## src/rtl/vga_frame_reader.sv

```systemverilog
// VGA raster timing plus frame-buffer scanout, gated per frame by frame_ready.
// Optional build macro TEST_PATTERN_EN adds a test_mode input selecting an x^y test pattern.
module vga_frame_reader #(
   parameter int unsigned H_DISPLAY = 640,
   parameter int unsigned H_FRONT   = 16,
   parameter int unsigned H_SYNC    = 96,
   parameter int unsigned H_BACK    = 48,
   parameter int unsigned V_DISPLAY = 480,
   parameter int unsigned V_FRONT   = 10,
   parameter int unsigned V_SYNC    = 2,
   parameter int unsigned V_BACK    = 33,
   parameter int unsigned ADDR_W    = 19,
   parameter int unsigned PIX_W     = 8
) (
   input  logic              clk,
   input  logic              reset,
   input  logic              frame_ready,
`ifdef TEST_PATTERN_EN
   input  logic              test_mode,
`endif
   output logic              rd_en,
   output logic [ADDR_W-1:0] rd_addr,
   input  logic [PIX_W-1:0]  rd_data,
   output logic              hsync,
   output logic              vsync,
   output logic              de,
   output logic [PIX_W-1:0]  pixel,
   output logic              frame_start
);

   localparam int unsigned H_TOTAL      = H_DISPLAY + H_FRONT + H_SYNC + H_BACK;
   localparam int unsigned V_TOTAL      = V_DISPLAY + V_FRONT + V_SYNC + V_BACK;
   localparam int unsigned HW           = $clog2(H_TOTAL);
   localparam int unsigned VW           = $clog2(V_TOTAL);
   localparam int unsigned H_SYNC_START = H_DISPLAY + H_FRONT;
   localparam int unsigned H_SYNC_END   = H_SYNC_START + H_SYNC;
   localparam int unsigned V_SYNC_START = V_DISPLAY + V_FRONT;
   localparam int unsigned V_SYNC_END   = V_SYNC_START + V_SYNC;

   localparam logic [HW-1:0]     H_LAST    = HW'(H_TOTAL - 1);
   localparam logic [VW-1:0]     V_LAST    = VW'(V_TOTAL - 1);
   localparam logic [ADDR_W-1:0] ADDR_LAST = ADDR_W'(H_DISPLAY * V_DISPLAY - 1);

   typedef enum logic [0:0] {StIdle, StScan} state_e;

   state_e            state_q, state_d;
   logic [HW-1:0]     h_cnt_q, h_cnt_d;
   logic [VW-1:0]     v_cnt_q, v_cnt_d;
   logic [ADDR_W-1:0] addr_q, addr_d;

   logic line_end, frame_end, visible, scan_rd, pattern_sel;
   logic hsync0, vsync0, frame_start0;

   // stage-1 registers (memory data returns alongside these)
   logic hsync_q1, vsync_q1, de_q1, frame_start_q1, rd_valid_q1;
   logic [PIX_W-1:0] pixel_d;

`ifdef TEST_PATTERN_EN
   logic [PIX_W-1:0] pattern0, pattern_q1;
   logic             pattern_sel_q1;

   assign pattern_sel = test_mode;
   assign pattern0    = PIX_W'(h_cnt_q) ^ PIX_W'(v_cnt_q);
`else
   assign pattern_sel = 1'b0;
`endif

   // Stage 0: raster counters and decode
   assign line_end  = (h_cnt_q == H_LAST);
   assign frame_end = line_end && (v_cnt_q == V_LAST);
   assign visible   = (h_cnt_q < HW'(H_DISPLAY)) && (v_cnt_q < VW'(V_DISPLAY));

   assign hsync0 = !((h_cnt_q >= HW'(H_SYNC_START)) && (h_cnt_q < HW'(H_SYNC_END)));
   assign vsync0 = !((v_cnt_q >= VW'(V_SYNC_START)) && (v_cnt_q < VW'(V_SYNC_END)));
   assign frame_start0 = (h_cnt_q == '0) && (v_cnt_q == '0);

   always_comb begin
      h_cnt_d = line_end ? '0 : h_cnt_q + 1'b1;
      v_cnt_d = v_cnt_q;
      if (line_end) begin
         v_cnt_d = (v_cnt_q == V_LAST) ? '0 : v_cnt_q + 1'b1;
      end
   end

   // Arm/disarm only at the frame boundary so a frame is always shown whole
   always_comb begin
      state_d = state_q;
      if (frame_end) begin
         unique case (state_q)
            StIdle:  if (frame_ready)  state_d = StScan;
            StScan:  if (!frame_ready) state_d = StIdle;
            default: state_d = StIdle;
         endcase
      end
   end

   // Address follows the raster even while the pattern suppresses reads,
   // so leaving test_mode mid-frame still reads the right pixel.
   assign scan_rd = (state_q == StScan) && visible;
   assign rd_en   = scan_rd && !pattern_sel;
   assign rd_addr = addr_q;

   always_comb begin
      addr_d = addr_q;
      if (frame_end) begin
         addr_d = '0;
      end else if (scan_rd && (addr_q != ADDR_LAST)) begin
         addr_d = addr_q + 1'b1;
      end
   end

   always_ff @(posedge clk or posedge reset) begin
      if (reset) begin
         state_q <= StIdle;
         h_cnt_q <= '0;
         v_cnt_q <= '0;
         addr_q  <= '0;
      end else begin
         state_q <= state_d;
         h_cnt_q <= h_cnt_d;
         v_cnt_q <= v_cnt_d;
         addr_q  <= addr_d;
      end
   end

   // Stage 1: timing delayed one clk while the memory read completes
   always_ff @(posedge clk or posedge reset) begin
      if (reset) begin
         hsync_q1       <= 1'b1;
         vsync_q1       <= 1'b1;
         de_q1          <= 1'b0;
         frame_start_q1 <= 1'b0;
         rd_valid_q1    <= 1'b0;
      end else begin
         hsync_q1       <= hsync0;
         vsync_q1       <= vsync0;
         de_q1          <= visible;
         frame_start_q1 <= frame_start0;
         rd_valid_q1    <= rd_en;
      end
   end

`ifdef TEST_PATTERN_EN
   always_ff @(posedge clk or posedge reset) begin
      if (reset) begin
         pattern_q1     <= '0;
         pattern_sel_q1 <= 1'b0;
      end else begin
         pattern_q1     <= pattern0;
         pattern_sel_q1 <= pattern_sel;
      end
   end
`endif

   // rd_valid_q1 already implies de && SCAN for the returning word
   always_comb begin
      pixel_d = '0;
      if (rd_valid_q1) begin
         pixel_d = rd_data;
      end
`ifdef TEST_PATTERN_EN
      if (pattern_sel_q1 && de_q1) begin
         pixel_d = pattern_q1;
      end
`endif
   end

   // Stage 2: registered outputs, all aligned with pixel
   always_ff @(posedge clk or posedge reset) begin
      if (reset) begin
         hsync       <= 1'b1;
         vsync       <= 1'b1;
         de          <= 1'b0;
         frame_start <= 1'b0;
         pixel       <= '0;
      end else begin
         hsync       <= hsync_q1;
         vsync       <= vsync_q1;
         de          <= de_q1;
         frame_start <= frame_start_q1;
         pixel       <= pixel_d;
      end
   end

endmodule

```

## config.mk

```make
export PLATFORM = asap7
export DESIGN_NAME = vga_frame_reader
export DESIGN_NICKNAME = d
export VERILOG_FILES = /design/src/rtl/vga_frame_reader.sv
export SDC_FILE = /design/constraint.sdc
export NUM_CORES = 1
export LEC_CHECK = 0
export ABC_AREA = 1
export BUFFER_PORTS_ARGS = -buffer_cell BUFx4_ASAP7_75t_R
export CORE_ASPECT_RATIO = 0.75
export CORE_MARGIN = 1.5
export CORE_UTILIZATION = 35
export CORNER = TC
export DETAILED_ROUTE_END_ITERATION = 8
export PLACE_DENSITY = 0.65
export SYNTH_ARGS = -nofsm -noshare
export SYNTH_HDL_FRONTEND = slang
export SYNTH_SLANG_ARGS = --single-unit
```

## constraint.sdc

```tcl
# times in ps, capacitances in fF
create_clock -name clk -period 413 [get_ports clk]
set_clock_uncertainty 20 [all_clocks]
set_input_delay 41.3 -clock clk [delete_from_list [all_inputs] [get_ports clk]]
set_output_delay 41.3 -clock clk [all_outputs]
set_load 5 [all_outputs]
```

Word-level counts from Yosys, hierarchy flattened
Cells that the tools add are included.

word-level totals
  register bits after elaboration = 57
  word-level logic and storage cells = 44
  output and inout port bits = 32
  bits of input ports = 11

operators by class
  $lt $le $gt $ge = 6
  reductions and logical operators = 12
  equality and inequality tests = 3
  multiplexer cells = 6
  add/sub/neg operators = 3

operators with widths
  operator                 number
  $mux W19                 2
  $add A10 B1 Y10 const B  2
  $eq A10 B10 Y1 const B   2
  $logic_not A10 Y1        2
  $lt A10 B10 Y1 const B   2
  $lt A10 B9 Y1 const B    2
  $mux W10                 2
  $add A19 B1 Y19 const B  1
  $ne A19 B19 Y1 const B   1
  $ge A10 B10 Y1 const B   1
  $ge A10 B9 Y1 const B    1
  $mux W8                  1
  $logic_and A1 B1 Y1      7
  $logic_not A1 Y1         2
  $reduce_bool A2 Y1       1
  $mux W1                  1

Longest topological paths before layout
Gate-level depths: netlist of the first run.

  word-level depth = 6
  depth in mapped cells = 10
  mapped depth without buffers = 8

Worst setup path before layout of the first run
No wires, ideal clock.

  path type = register -> register
  start = reg h_cnt_q[0]
  end = reg addr_q[11], in the netlist rd_addr[11]
  cell stages (with the launch flop) = 10
  slack = 92.0 ps
  setup time = 23.8 ps
  data required time = 369.2 ps
  data arrival time = 277.2 ps
  path through = DFFASRHQNx1 -> NOR2x2 -> NAND2x2 -> NOR2x2 -> NAND2x2 -> NOR2x2 -> AOI21x1 -> BUFx6f -> NAND2x1 -> OAI21x1

between the ends
  word-level cells in the longest chain between the ends = 5
  elaborated cells between the ends (all ways) = 8
  classes of those cells = order compare: 1; eq/ne: 1; mux: 1; reduce/logical: 5

ends and longest elaborated chain
  what                                 RTL line  source
  start, declared                      47        logic [HW-1:0] h_cnt_q, h_cnt_d;
  start signal, assigned               120       h_cnt_q <= h_cnt_d;
  $lt A10 B10 Y1                       71        assign visible = (h_cnt_q < HW'(H_DISPLAY)) && (v_cnt_q < VW'(V_DISPLAY));
  $logic_and A1 B1 Y1                  71
  $logic_and A1 B1 Y1                  99        assign scan_rd = (state_q == StScan) && visible;
  $logic_and A1 B1 Y1                  107       end else if (scan_rd && (addr_q != ADDR_LAST)) begin
  $reduce_bool A2 Y1 (no source line)  -
  end signal, assigned                 122       addr_q <= addr_d;
  end, declared                        49        logic [ADDR_W-1:0] addr_q, addr_d;

Parallel ways exist; a longest one is shown, timed or not.
A chain may end at the register's enable or synchronous reset.

Worst setup path after layout of the first run
  start = reg h_cnt_q[0]
  end = reg addr_q[12], in the netlist rd_addr[12]

The elaborated chain is that of the path after synthesis.

==> summary.md, run 1 <==
- **final standard cell utilization of the core** 45.3%
- **share of total power in the clock network** 53.5%
- **number of distinct standard cells referenced by the synthesized netlist** 30
- **required arrival time at the worst endpoint** 434 ps
- **Top-Level Pins** 43
- **via density per instance** 5.74
- **M3 Routed Length** 370 um
- **clk buf depth** 2
- **maximum number of pins on one net before global-route repair** 32
- **cells on worst reg2reg path** 8
- **total negative slack for setup checks** 0 ps
- **leakage power total** 47.0 nW
- **count of vias placed by the detailed router** 3,154
- **area grow syn2layout** 24.3%
- **number of violations of the max-capacitance limit** 0
- **floorplan die area** 216 sq um
- **Final Critical Period** 367 ps
- **slack of the critical path** 45.5 ps
- **final number of hold-violating endpoints** 0
- **worst setup slack after placement** 46.9 ps
- **Crit path largest cell delay** 77 ps
- **worst reg-to-reg setup slack** 46 ps
- **effective utilization at floorplan** 36.4%
- **sort of element at the end of the critical path** flop
- **launching element of the worst setup path** h_cnt_q[0]
- **number of sinks handled by clock tree synthesis** 57
- **max-slew violation total from the final report** 0
- **Cell Int Power** 0.164 mW
- **number of buffers inserted to repair setup after CTS** 0
- **half-perimeter wire length after placement** 667 um
- **setup repair after global routing missed its margin** false
- **CP Data Arrival Time** 389 ps
- **maximum resistive drop on vdd** 1330 uV
- **type of origin of the critical path** flop
- **commonest non-fill, non-tap cell in the layout** INVx1
- **clock insertion delay at the later pin of the skew report** 61 ps
- **Reg area** 21.6 sq um
- **cell repeated most along the worst path** NOR2x2
- **Root Driver** BUFx4
- **power density cells** 3960 mW/mm^2
- **Total GRT Usage** 5.14%
- **post-route insts no fill** 549
- **number of setup violations in the final report** 0
- **number of placement rows** 36
- **critical path capture point** rd_addr[12]
- **cell with the largest stage delay on the worst path** DFFASRHQNx1
- **# resized after CTS** 0
- **Iteration-0 DRC Markers** 49
- **count of TritonRoute iterations in the first routing pass** 3
- **Sw Ratio** 30.1%
- **number of H-tree levels** 3
- **mean instance size in the synthesized netlist** 0.137 sq um
- **core region area** 131 sq um
- **count of hold-fix buffers inserted at cts** 18
- **end of the worst register-to-register path** rd_addr[12]
- **Net Switching** 0.0704 mW
- **source of the worst register-to-register timing path** h_cnt_q[0]
- **detailed-routed wire length on M4** 69 um
- **number of inserted diodes** 0
- **Hold Worst Slack** 6.50 ps
- **crit-path max FO** 13
- **flip-flop and latch count after synthesis** 57
- **wire length per cell after detailed routing** 1.55 um
- **Remaining DRCs** 0
- **ys async rst share** 100%
- **number of CTS-inserted buffers** 9
- **vias in the first global route** 2,999
- **status** complete, no violations
- **Synthesis Warnings** 1
- **sequential share of the synthesized area** 45.4%
- **CTS tree** done
- **class of the most critical setup path** flop to flop
- **max frequency** 2720 MHz
- **M2 layer wirelength in the final routing** 386 um
- **critical path cell sequence** NOR2x2 -> NAND2x2 -> NOR2x2 -> NAND2x2 -> NOR2x2 -> AOI21x1 -> NAND2x1 -> OAI21x1
- **routability congestion estimate** 0.524
- **period utilization** 89.0%
- **ys flop type** DFFASRHQNx1
- **area occupied by multi-input gates** 22.3 sq um
- **transition time at the pin with the least slew margin** 143 ps
- **aggregate global routing overflow** 0
- **die width** 16.5 um
- **number of I/O port buffers** 42
- **fill cell instance count of the final layout** 667
- **antenna violation net count after detailed routing** 0
- **max_slew headroom** 55.2%
- **wire length of the first global-routing pass** 1420 um
- **path category of the worst min-delay check** primary input to flop
- **fraction of final layout cells sized beyond drive strength 1** 24.7%
- **Min-Delay Startpoint** frame_ready
- **sequential cell fraction of total power** 40.8%
- **proportion of power drawn by combinational gates** 5.7%
- **cell total after placement** 515
- **netlist area before placement** 47.6 sq um
- **height of the die** 13.1 um
- **count of mapped cells out of synthesis** 347
- **clock-pin slew on the worst setup and hold paths** 20 ps
- **wire length after detailed routing** 851 um
- **net count reported at finish** 483
- **highest-count cells in the layout ignoring fill and taps** 66 x INVx1, 57 x NOR2x1, 57 x DFFASRHQNx1, 57 x TIEHIx1, 51 x BUFx4
cell type report:
class                      count  share of cell area, %
clock buffer                  12                   2.32
clock inverter                 4                  0.517
inverter                      69                   5.20
multi-input combinational    214                   37.7
sequential                    57                   36.5
tap                           72                   3.55
tie                           57                   4.21
timing repair buffer          64                   10.0
layer usage:
| layer | share of wire [%] | global-route usage (%) | vias to the layer above |
|---|---|---|---|
| M5 | 2.9 | 1.69 | 0 |
| M2 | 45 | 12.7 | 1730 |
| M6 | 0 | 0 | 0 |
| M4 | 8.1 | 1.76 | 29 |
| M3 | 43 | 9.15 | 136 |
| M1 | - | - | 1259 |
| M7 | 0 | 0 | - |
power by group through the flow:
stage	sequential (mW)	clock [mW]	combinational (mW)
2_1_floorplan	0.0987	0	0.00690
3_3_place_gp	0.0986	0	0.0105
3_5_place_dp	0.0986	0	0.0105
4_1_cts	0.0957	0.127	0.0134
5_1_grt	0.0956	0.132	0.0145
6_report	0.0957	0.125	0.0134
sequential cells by signal, indices dropped and copies added (netlist names), 8 cells and up:
name	count
pixel	8
v_cnt_q	10
h_cnt_q	10
rd_addr	19
Yosys cell counts, types with 5 or more instances:
cell type,instances,area share [%]
OR3x1,5,0.92
NAND2x1,42,7.7
OAI21x1,22,5.4
AND2x2,10,1.8
NOR2x2,5,1.5
XOR2x2,12,4.0
AOI21x1,15,3.7
INVx1,67,6.2
AO21x1,6,1.1
DFFASRHQNx1,57,45
AND3x1,14,2.6
NOR2x1,57,10
per-stage QoR:
stage,total power [mW],cell area (sq um)
floorplan,0.106,50.1
global placement,0.109,56.2
detailed placement,0.109,56.2
CTS,0.236,59.2
global route,0.243,59.2
finish,0.234,59.2
worst min-delay path by stage:
| stage | end | cells after the start | slack (ps) |
|---|---|---|---|
| final | state_q | 3 | 6 |
| after global routing | state_q | 3 | 4 |
| after CTS | state_q | 3 | 5 |
| after detailed placement | frame_start | 1 | 28 |
| after global placement | de | 1 | 27 |
| after floorplan | pixel[0] | 2 | 23 |
worst max-delay path, delay by kind of cell (launching register included):
kind / cells / cell delay [ps]
compound gates: 2 / 87
simple gates: 6 / 156
flops: 1 / 77
cells by family after synthesis:
| group | synth area share (%) |
|---|---|
| other cells | 0.0919 |
| xor+xnor | 4.04 |
| simple gates | 30.2 |
| buf+inv | 7.72 |
| flops | 45.4 |
| compound gates | 12.6 |
No activity file was read; power rests on OpenSTA's default activity.
==> run 2: changes to the inputs <==
--- a/config.mk
+++ b/config.mk
@@ -9,10 +9,9 @@
 export BUFFER_PORTS_ARGS = -buffer_cell BUFx4_ASAP7_75t_R
 export CORE_ASPECT_RATIO = 0.75
 export CORE_MARGIN = 1.5
-export CORE_UTILIZATION = 35
+export CORE_UTILIZATION = 44
 export CORNER = TC
 export DETAILED_ROUTE_END_ITERATION = 8
-export PLACE_DENSITY = 0.65
 export SYNTH_ARGS = -nofsm -noshare
 export SYNTH_HDL_FRONTEND = slang
 export SYNTH_SLANG_ARGS = --single-unit
==> run 2 against run 1 <==
Via count rose by 0.76%; critical path depth did not move; first-iteration DRC count decreased by 51%; critical path type unchanged; combinational power is essentially flat; fmax is essentially flat; sequential cell count stayed put; critical endpoint unchanged; sequential share of layout area hardly changed; core utilization grew 12 points; register-to-register slack about the same; wire length up 4.3%; largest cell class unchanged; total power is 3.8% higher.
==> summary.md, run 2 (synthesis results as in run 1) <==
- **number of CTS-inserted buffers** 9, unchanged
- **slack of the critical path** 45.7 ps, +0.124 ps
- **aggregate global routing overflow** 0, unchanged
- **vias in the first global route** 2,930, -2.3%
- **number of sinks handled by clock tree synthesis** 57, unchanged
- **commonest non-fill, non-tap cell in the layout** INVx1
- **path category of the worst min-delay check** primary input to flop
- **type of origin of the critical path** flop
- **final standard cell utilization of the core** 57.2%, +12 points
- **total power** 0.243 mW, +3.8%
- **class of the most critical setup path** flop to flop
- **status** complete, no violations
- **worst reg-to-reg setup slack** 46 ps, about the same
- **clock insertion delay at the later pin of the skew report** 60 ps, about the same
- **clock-pin slew on the worst setup and hold paths** 20 ps, about the same
- **floorplan die area** 180 sq um, -16%
- **Crit path largest cell delay** 76 ps, about the same
- **required arrival time at the worst endpoint** 432 ps, -3 ps
- **Top-Level Pins** 43, unchanged
- **cell total after placement** 509, -1.2%
- **critical path cell sequence** NOR2x2 -> NAND2x2 -> NOR2x2 -> NAND2x2 -> NOR2x2 -> AOI21x1 -> NAND2x1 -> OAI21x1
- **cell with the largest stage delay on the worst path** DFFASRHQNx1
- **cells on worst reg2reg path** 8, unchanged
- **clk buf depth** 2, unchanged
- **Total GRT Usage** 6.31%, +1.2 points
- **cell depth of the worst hold path** 3, unchanged
- **final number of hold-violating endpoints** 0, unchanged
- **max-slew violation total from the final report** 0, unchanged
- **end of the worst register-to-register path** rd_addr[12]
- **Remaining DRCs** 0, unchanged
- **delay-heaviest family, CP** simple AND/OR/NAND/NOR gates
- **core region area** 104 sq um, -21%
- **routability congestion estimate** 0.537, +2.4%
- **wire length of the first global-routing pass** 1480 um, +4.5%
- **max reg flops** 19, unchanged
- **number of violations of the max-capacitance limit** 0, unchanged
- **total negative slack for setup checks** 0 ps, unchanged
- **count of vias placed by the detailed router** 3,178, +0.76%
- **effective utilization at floorplan** 46.0%, +9.5 points
- **worst setup slack after placement** 48.4 ps, +1.43 ps
- **cell repeated most along the worst path** NOR2x2
- **count of TritonRoute iterations in the first routing pass** 3, unchanged
- **via density per instance** 5.86, +2.1%
- **maximum resistive drop on vdd** 1210 uV, -9.2%
- **Min-Delay Startpoint** frame_ready
- **highest-count cells in the layout ignoring fill and taps** 66 x INVx1, 57 x NOR2x1, 57 x DFFASRHQNx1, 57 x TIEHIx1, 51 x BUFx4
- **area grow syn2layout** 24.5%
- **crit-path max FO** 13, unchanged
- **max_slew headroom** 55.7%, +0.47 points
- **post-route insts no fill** 542, -1.3%
- **wire length after detailed routing** 888 um, +4.3%
- **sort of element at the end of the critical path** flop
- **CP Data Arrival Time** 386 ps, -3 ps
- **number of placement rows** 32, -11%
- **CTS tree** done
- **wire length per cell after detailed routing** 1.64 um, +5.7%
- **half-perimeter wire length after placement** 687 um, +3.0%
- **maximum number of pins on one net before global-route repair** 33, +3.1%
- **leakage power total** 47.7 nW, +1.4%
- **die width** 15.0 um, -8.8%
- **net count reported at finish** 485, +0.41%
- **end point of the worst hold path** state_q
- **number of buffers inserted to repair setup after CTS** 0, unchanged
- **number of H-tree levels** 3, unchanged
- **max frequency** 2720 MHz, about the same
- **number of I/O port buffers** 42, unchanged
- **period utilization** 88.9%, about the same
- **transition time at the pin with the least slew margin** 142 ps, -1.49 ps
- **Final Critical Period** 367 ps, -0.124 ps
- **number of setup violations in the final report** 0, unchanged
- **fill cell instance count of the final layout** 566, -15%
- **setup repair after global routing missed its margin** false
- **Iteration-0 DRC Markers** 24, -51%
- **power density cells** 4100 mW/mm^2, +3.7%
- **number of inserted diodes** 0, unchanged
- **source of the worst register-to-register timing path** h_cnt_q[0]
- **height of the die** 12.0 um, -8.3%
- **fraction of final layout cells sized beyond drive strength 1** 24.9%, +0.16 points
- **worst path buffer plus inverter count** 0, unchanged
- **Root Driver** BUFx4
- **antenna violation net count after detailed routing** 0, unchanged
run 2: cell count changes in the layout (fill, tap and decap cells not counted), sizes merged:
cell | previous run | this run
INV | 73 | 70
BUF | 76 | 80
run 2: worst max-delay path by stage:
| stage | endpoint | slack [ps] | from | depth (start not counted) |
|---|---|---|---|---|
| after floorplan | rd_addr[11] | 92 | h_cnt_q[0] | 9 |
| after global placement | rd_addr[0] | 54 | h_cnt_q[0] | 7 |
| after detailed placement | rd_addr[0] | 48 | h_cnt_q[0] | 7 |
| after CTS | rd_addr[14] | 46 | h_cnt_q[0] | 8 |
| after global routing | rd_addr[11] | 28 | h_cnt_q[0] | 8 |
| final | rd_addr[12] | 46 | h_cnt_q[0] | 8 |
run 2: report_power, final:
group | switching (mW) | leakage [nW] | internal (mW)
clock network | 0.0575 | 2.27 | 0.0766
logic | 0.00871 | 36.8 | 0.00473
registers | 0 | 8.61 | 0.0958
total | 0.0662 | 47.7 | 0.177
run 2: cell type report:
type	count	area [sq um]	area share (%)
Sequential cell	57	21.6	36.5
Timing Repair Buffer	66	6.12	10.3
Tap cell	64	1.87	3.15
Clock buffer	14	1.72	2.90
Clock inverter	1	0.0875	0.148
Inverter	69	3.08	5.19
Tie cell	57	2.49	4.21
Multi-Input combinational cell	214	22.3	37.6
run 2: stage by stage:
stage	area, sq um	hold WS [ps]
floorplan	50.1	23.3
global placement	56.1	26.6
detailed placement	56.1	27.5
CTS	59.2	0.620
global route	59.3	3.33
finish	59.3	5.92
run 2: worst register-to-register path, delay by kind of cell (launching register included):
family             cells  stage delay, ps
and+or+nand+nor        6             162
DFF                    1              76
AOI/OAI and AO/OA      2              88
run 2: repair_timing:
item / 4_1_cts / 5_1_grt
hold endpoints to repair: 30 / 1
resized for setup: 0 / 0
hold buffers: 17 / 1
run 2: layer usage:
| metal | vias up | wire length, um | track usage [%] |
|---|---|---|---|
| M1 | 1262 | - | - |
| M4 | 26 | 68 | 2.45 |
| M6 | 0 | 0 | 0 |
| M7 | - | 0 | 0 |
| M5 | 0 | 15 | 1.47 |
| M3 | 127 | 389 | 11.0 |
| M2 | 1763 | 414 | 16.2 |
==> run 3: changes to the inputs <==
--- a/config.mk
+++ b/config.mk
@@ -7,7 +7,7 @@
 export LEC_CHECK = 0
 export ABC_AREA = 1
 export BUFFER_PORTS_ARGS = -buffer_cell BUFx4_ASAP7_75t_R
-export CORE_ASPECT_RATIO = 0.75
+export CORE_ASPECT_RATIO = 2
 export CORE_MARGIN = 1.5
 export CORE_UTILIZATION = 44
 export CORNER = TC
==> run 3 against run 2 <==
Sequential cell count is the same; final cell count increased by 7.7%; fmax shrank 1.3%; die area increased by 1.7%; via count grew 1.8%; clock-buffer cell count shrank 1; combinational power is essentially flat; hold slack worse by 1.9 ps.
==> summary.md, run 3 (synthesis results as in run 1) <==
- **count of TritonRoute iterations in the first routing pass** 2, -1
- **crit-path max FO** 13, unchanged
- **required arrival time at the worst endpoint** 437 ps, +5 ps
- **max frequency** 2690 MHz, -1.3%
- **area occupied by multi-input gates** 22.3 sq um, unchanged
- **Root Driver** BUFx4
- **Total GRT Usage** 6.50%, +0.19 points
- **Iteration-0 DRC Markers** 25, +4.2%
- **clock-pin slew on the worst setup and hold paths** 21 ps, about the same
- **end of the worst register-to-register path** rd_addr[0]
- **placed cell area** 57.2 sq um, +1.9%
- **die width** 10.4 um, -31%
- **cells on worst reg2reg path** 7, -1
- **total negative slack for setup checks** 0 ps, unchanged
- **routability congestion estimate** 0.534, -0.50%
- **commonest non-fill, non-tap cell in the layout** INVx1
- **maximum number of pins on one net before global-route repair** 35, +6.1%
- **fraction of final layout cells sized beyond drive strength 1** 24.6%, -0.32 points
- **area grow syn2layout** 26.8%
- **max reg flops** 19, unchanged
- **Final Critical Period** 372 ps, +4.75 ps
- **period utilization** 90.1%, +1.2 points
- **sort of element at the end of the critical path** flop
- **power density cells** 4070 mW/mm^2, -0.75%
- **cell depth of the worst hold path** 3, unchanged
- **fill cell instance count of the final layout** 621, +9.7%
- **CP Data Arrival Time** 396 ps, +10 ps
- **via density per instance** 5.54, -5.5%
- **number of setup violations in the final report** 0, unchanged
- **wire length of the first global-routing pass** 1530 um, +3.2%
- **number of I/O port buffers** 42, unchanged
- **number of inserted diodes** 0, unchanged
- **highest-count cells in the layout ignoring fill and taps** 66 x INVx1, 57 x NOR2x1, 57 x DFFASRHQNx1, 57 x TIEHIx1, 51 x BUFx4
- **end point of the worst hold path** state_q
- **wire length after detailed routing** 938 um, +5.6%
- **final standard cell utilization of the core** 56.4%, -0.85 points
- **wire length per cell after detailed routing** 1.61 um, -2.0%
- **number of violations of the max-capacitance limit** 0, unchanged
- **leakage power total** 47.2 nW, -1.1%
- **final number of hold-violating endpoints** 0, unchanged
- **number of placement rows** 54, +69%
- **antenna violation net count after detailed routing** 0, unchanged
- **status** complete, no violations
- **floorplan die area** 183 sq um, +1.7%
- **core region area** 107 sq um, +3.4%
- **setup repair after global routing missed its margin** false
- **source of the worst register-to-register timing path** h_cnt_q[0]
- **height of the die** 17.7 um, +47%
- **CTS tree** done
- **transition time at the pin with the least slew margin** 161 ps, +19.2 ps
- **number of H-tree levels** 3, unchanged
- **path category of the worst min-delay check** primary input to flop
- **worst reg-to-reg setup slack** 41 ps, -5 ps
- **effective utilization at floorplan** 44.5%, -1.5 points
- **Remaining DRCs** 0, unchanged
- **clock insertion delay at the later pin of the skew report** 61 ps, about the same
- **type of origin of the critical path** flop
- **number of CTS-inserted buffers** 9, unchanged
- **count of vias placed by the detailed router** 3,236, +1.8%
- **max-slew violation total from the final report** 0, unchanged
- **Min-Delay Startpoint** frame_ready
- **Reg area** 21.6 sq um, unchanged
- **aggregate global routing overflow** 0, unchanged
- **Top-Level Pins** 43, unchanged
- **clk buf depth** 2, unchanged
- **vias in the first global route** 3,205, +9.4%
- **net count reported at finish** 482, -0.62%
- **maximum resistive drop on vdd** 1520 uV, +26%
- **number of sinks handled by clock tree synthesis** 57, unchanged
- **max_slew headroom** 49.7%, -6.0 points
- **class of the most critical setup path** flop to flop
- **number of buffers inserted to repair setup after CTS** 0, unchanged
- **area of all placed cells without fillers** 60.4 sq um, +1.8%
- **half-perimeter wire length after placement** 743 um, +8.2%
[run 3: changes by cell type in the layout (fill, tap and decap cells not counted)]
cell,change
BUFx8,-2
INVx4,+1
BUFx6f,+1
INVx3,+1
BUFx3,-4
BUFx10,+1
[run 3: what timing repair did]
item,CTS,global route
resized for setup,0,0
hold buffers,18,0
hold endpoints to repair,12,0
[run 3: final cells by class]
cell class                      instances  share of cell area (%)
Clock inverter                          3                   0.411
Inverter                               69                    5.10
Multi-Input combinational cell        214                    36.9
Clock buffer                           13                    2.61
Sequential cell                        57                    35.8
Tie cell                               57                    4.13
Tap cell                              108                    5.22
Timing Repair Buffer                   63                    9.81
[run 3: routing by layer]
metal | track usage (%) | part of all wire, % | wire length [um]
M7 | 0 | 0 | 0
M6 | 0 | 0 | 0
M5 | 2.46 | 3.6 | 34
M4 | 1.37 | 3.4 | 32
M3 | 16.2 | 62 | 581
M2 | 11.0 | 31 | 290
[run 3: critical path, stage by stage, from the launching register on]
cell and delay [ps]:
DFFASRHQNx1 76, NOR2x2 27, NAND2x2 29, NOR2x2 17, NAND2x2 28, NOR2x2 31, AOI21x1 78, OA21x2 43
[run 3: worst max path at each step]
stage / cells after the start / from / slack (ps) / endpoint
after global routing: 7 / h_cnt_q[0] / 26 / rd_addr[0]
after CTS: 7 / h_cnt_q[0] / 42 / rd_addr[0]
after global placement: 7 / h_cnt_q[0] / 49 / rd_addr[0]
after detailed placement: 7 / h_cnt_q[0] / 44 / rd_addr[0]
final: 7 / h_cnt_q[0] / 41 / rd_addr[0]
after floorplan: 9 / h_cnt_q[0] / 92 / rd_addr[11]
[run 3: metrics by stage]
step	std cells	power, mW	worst slack, ps	hold WS [ps]
4_1_cts	584	0.247	41.8	2.47
6_report	584	0.246	40.9	4.02
3_3_place_gp	550	0.109	49.4	26.9
3_5_place_dp	550	0.109	43.8	27.8
5_1_grt	584	0.254	26.4	1.49
2_1_floorplan	403	0.106	92.0	23.3
[run 3: power breakdown]
part	leakage, nW	switching [mW]	internal (mW)
Sequential	8.61	0	0.0956
Combinational	36.3	0.00881	0.00490
Clock	2.28	0.0638	0.0728
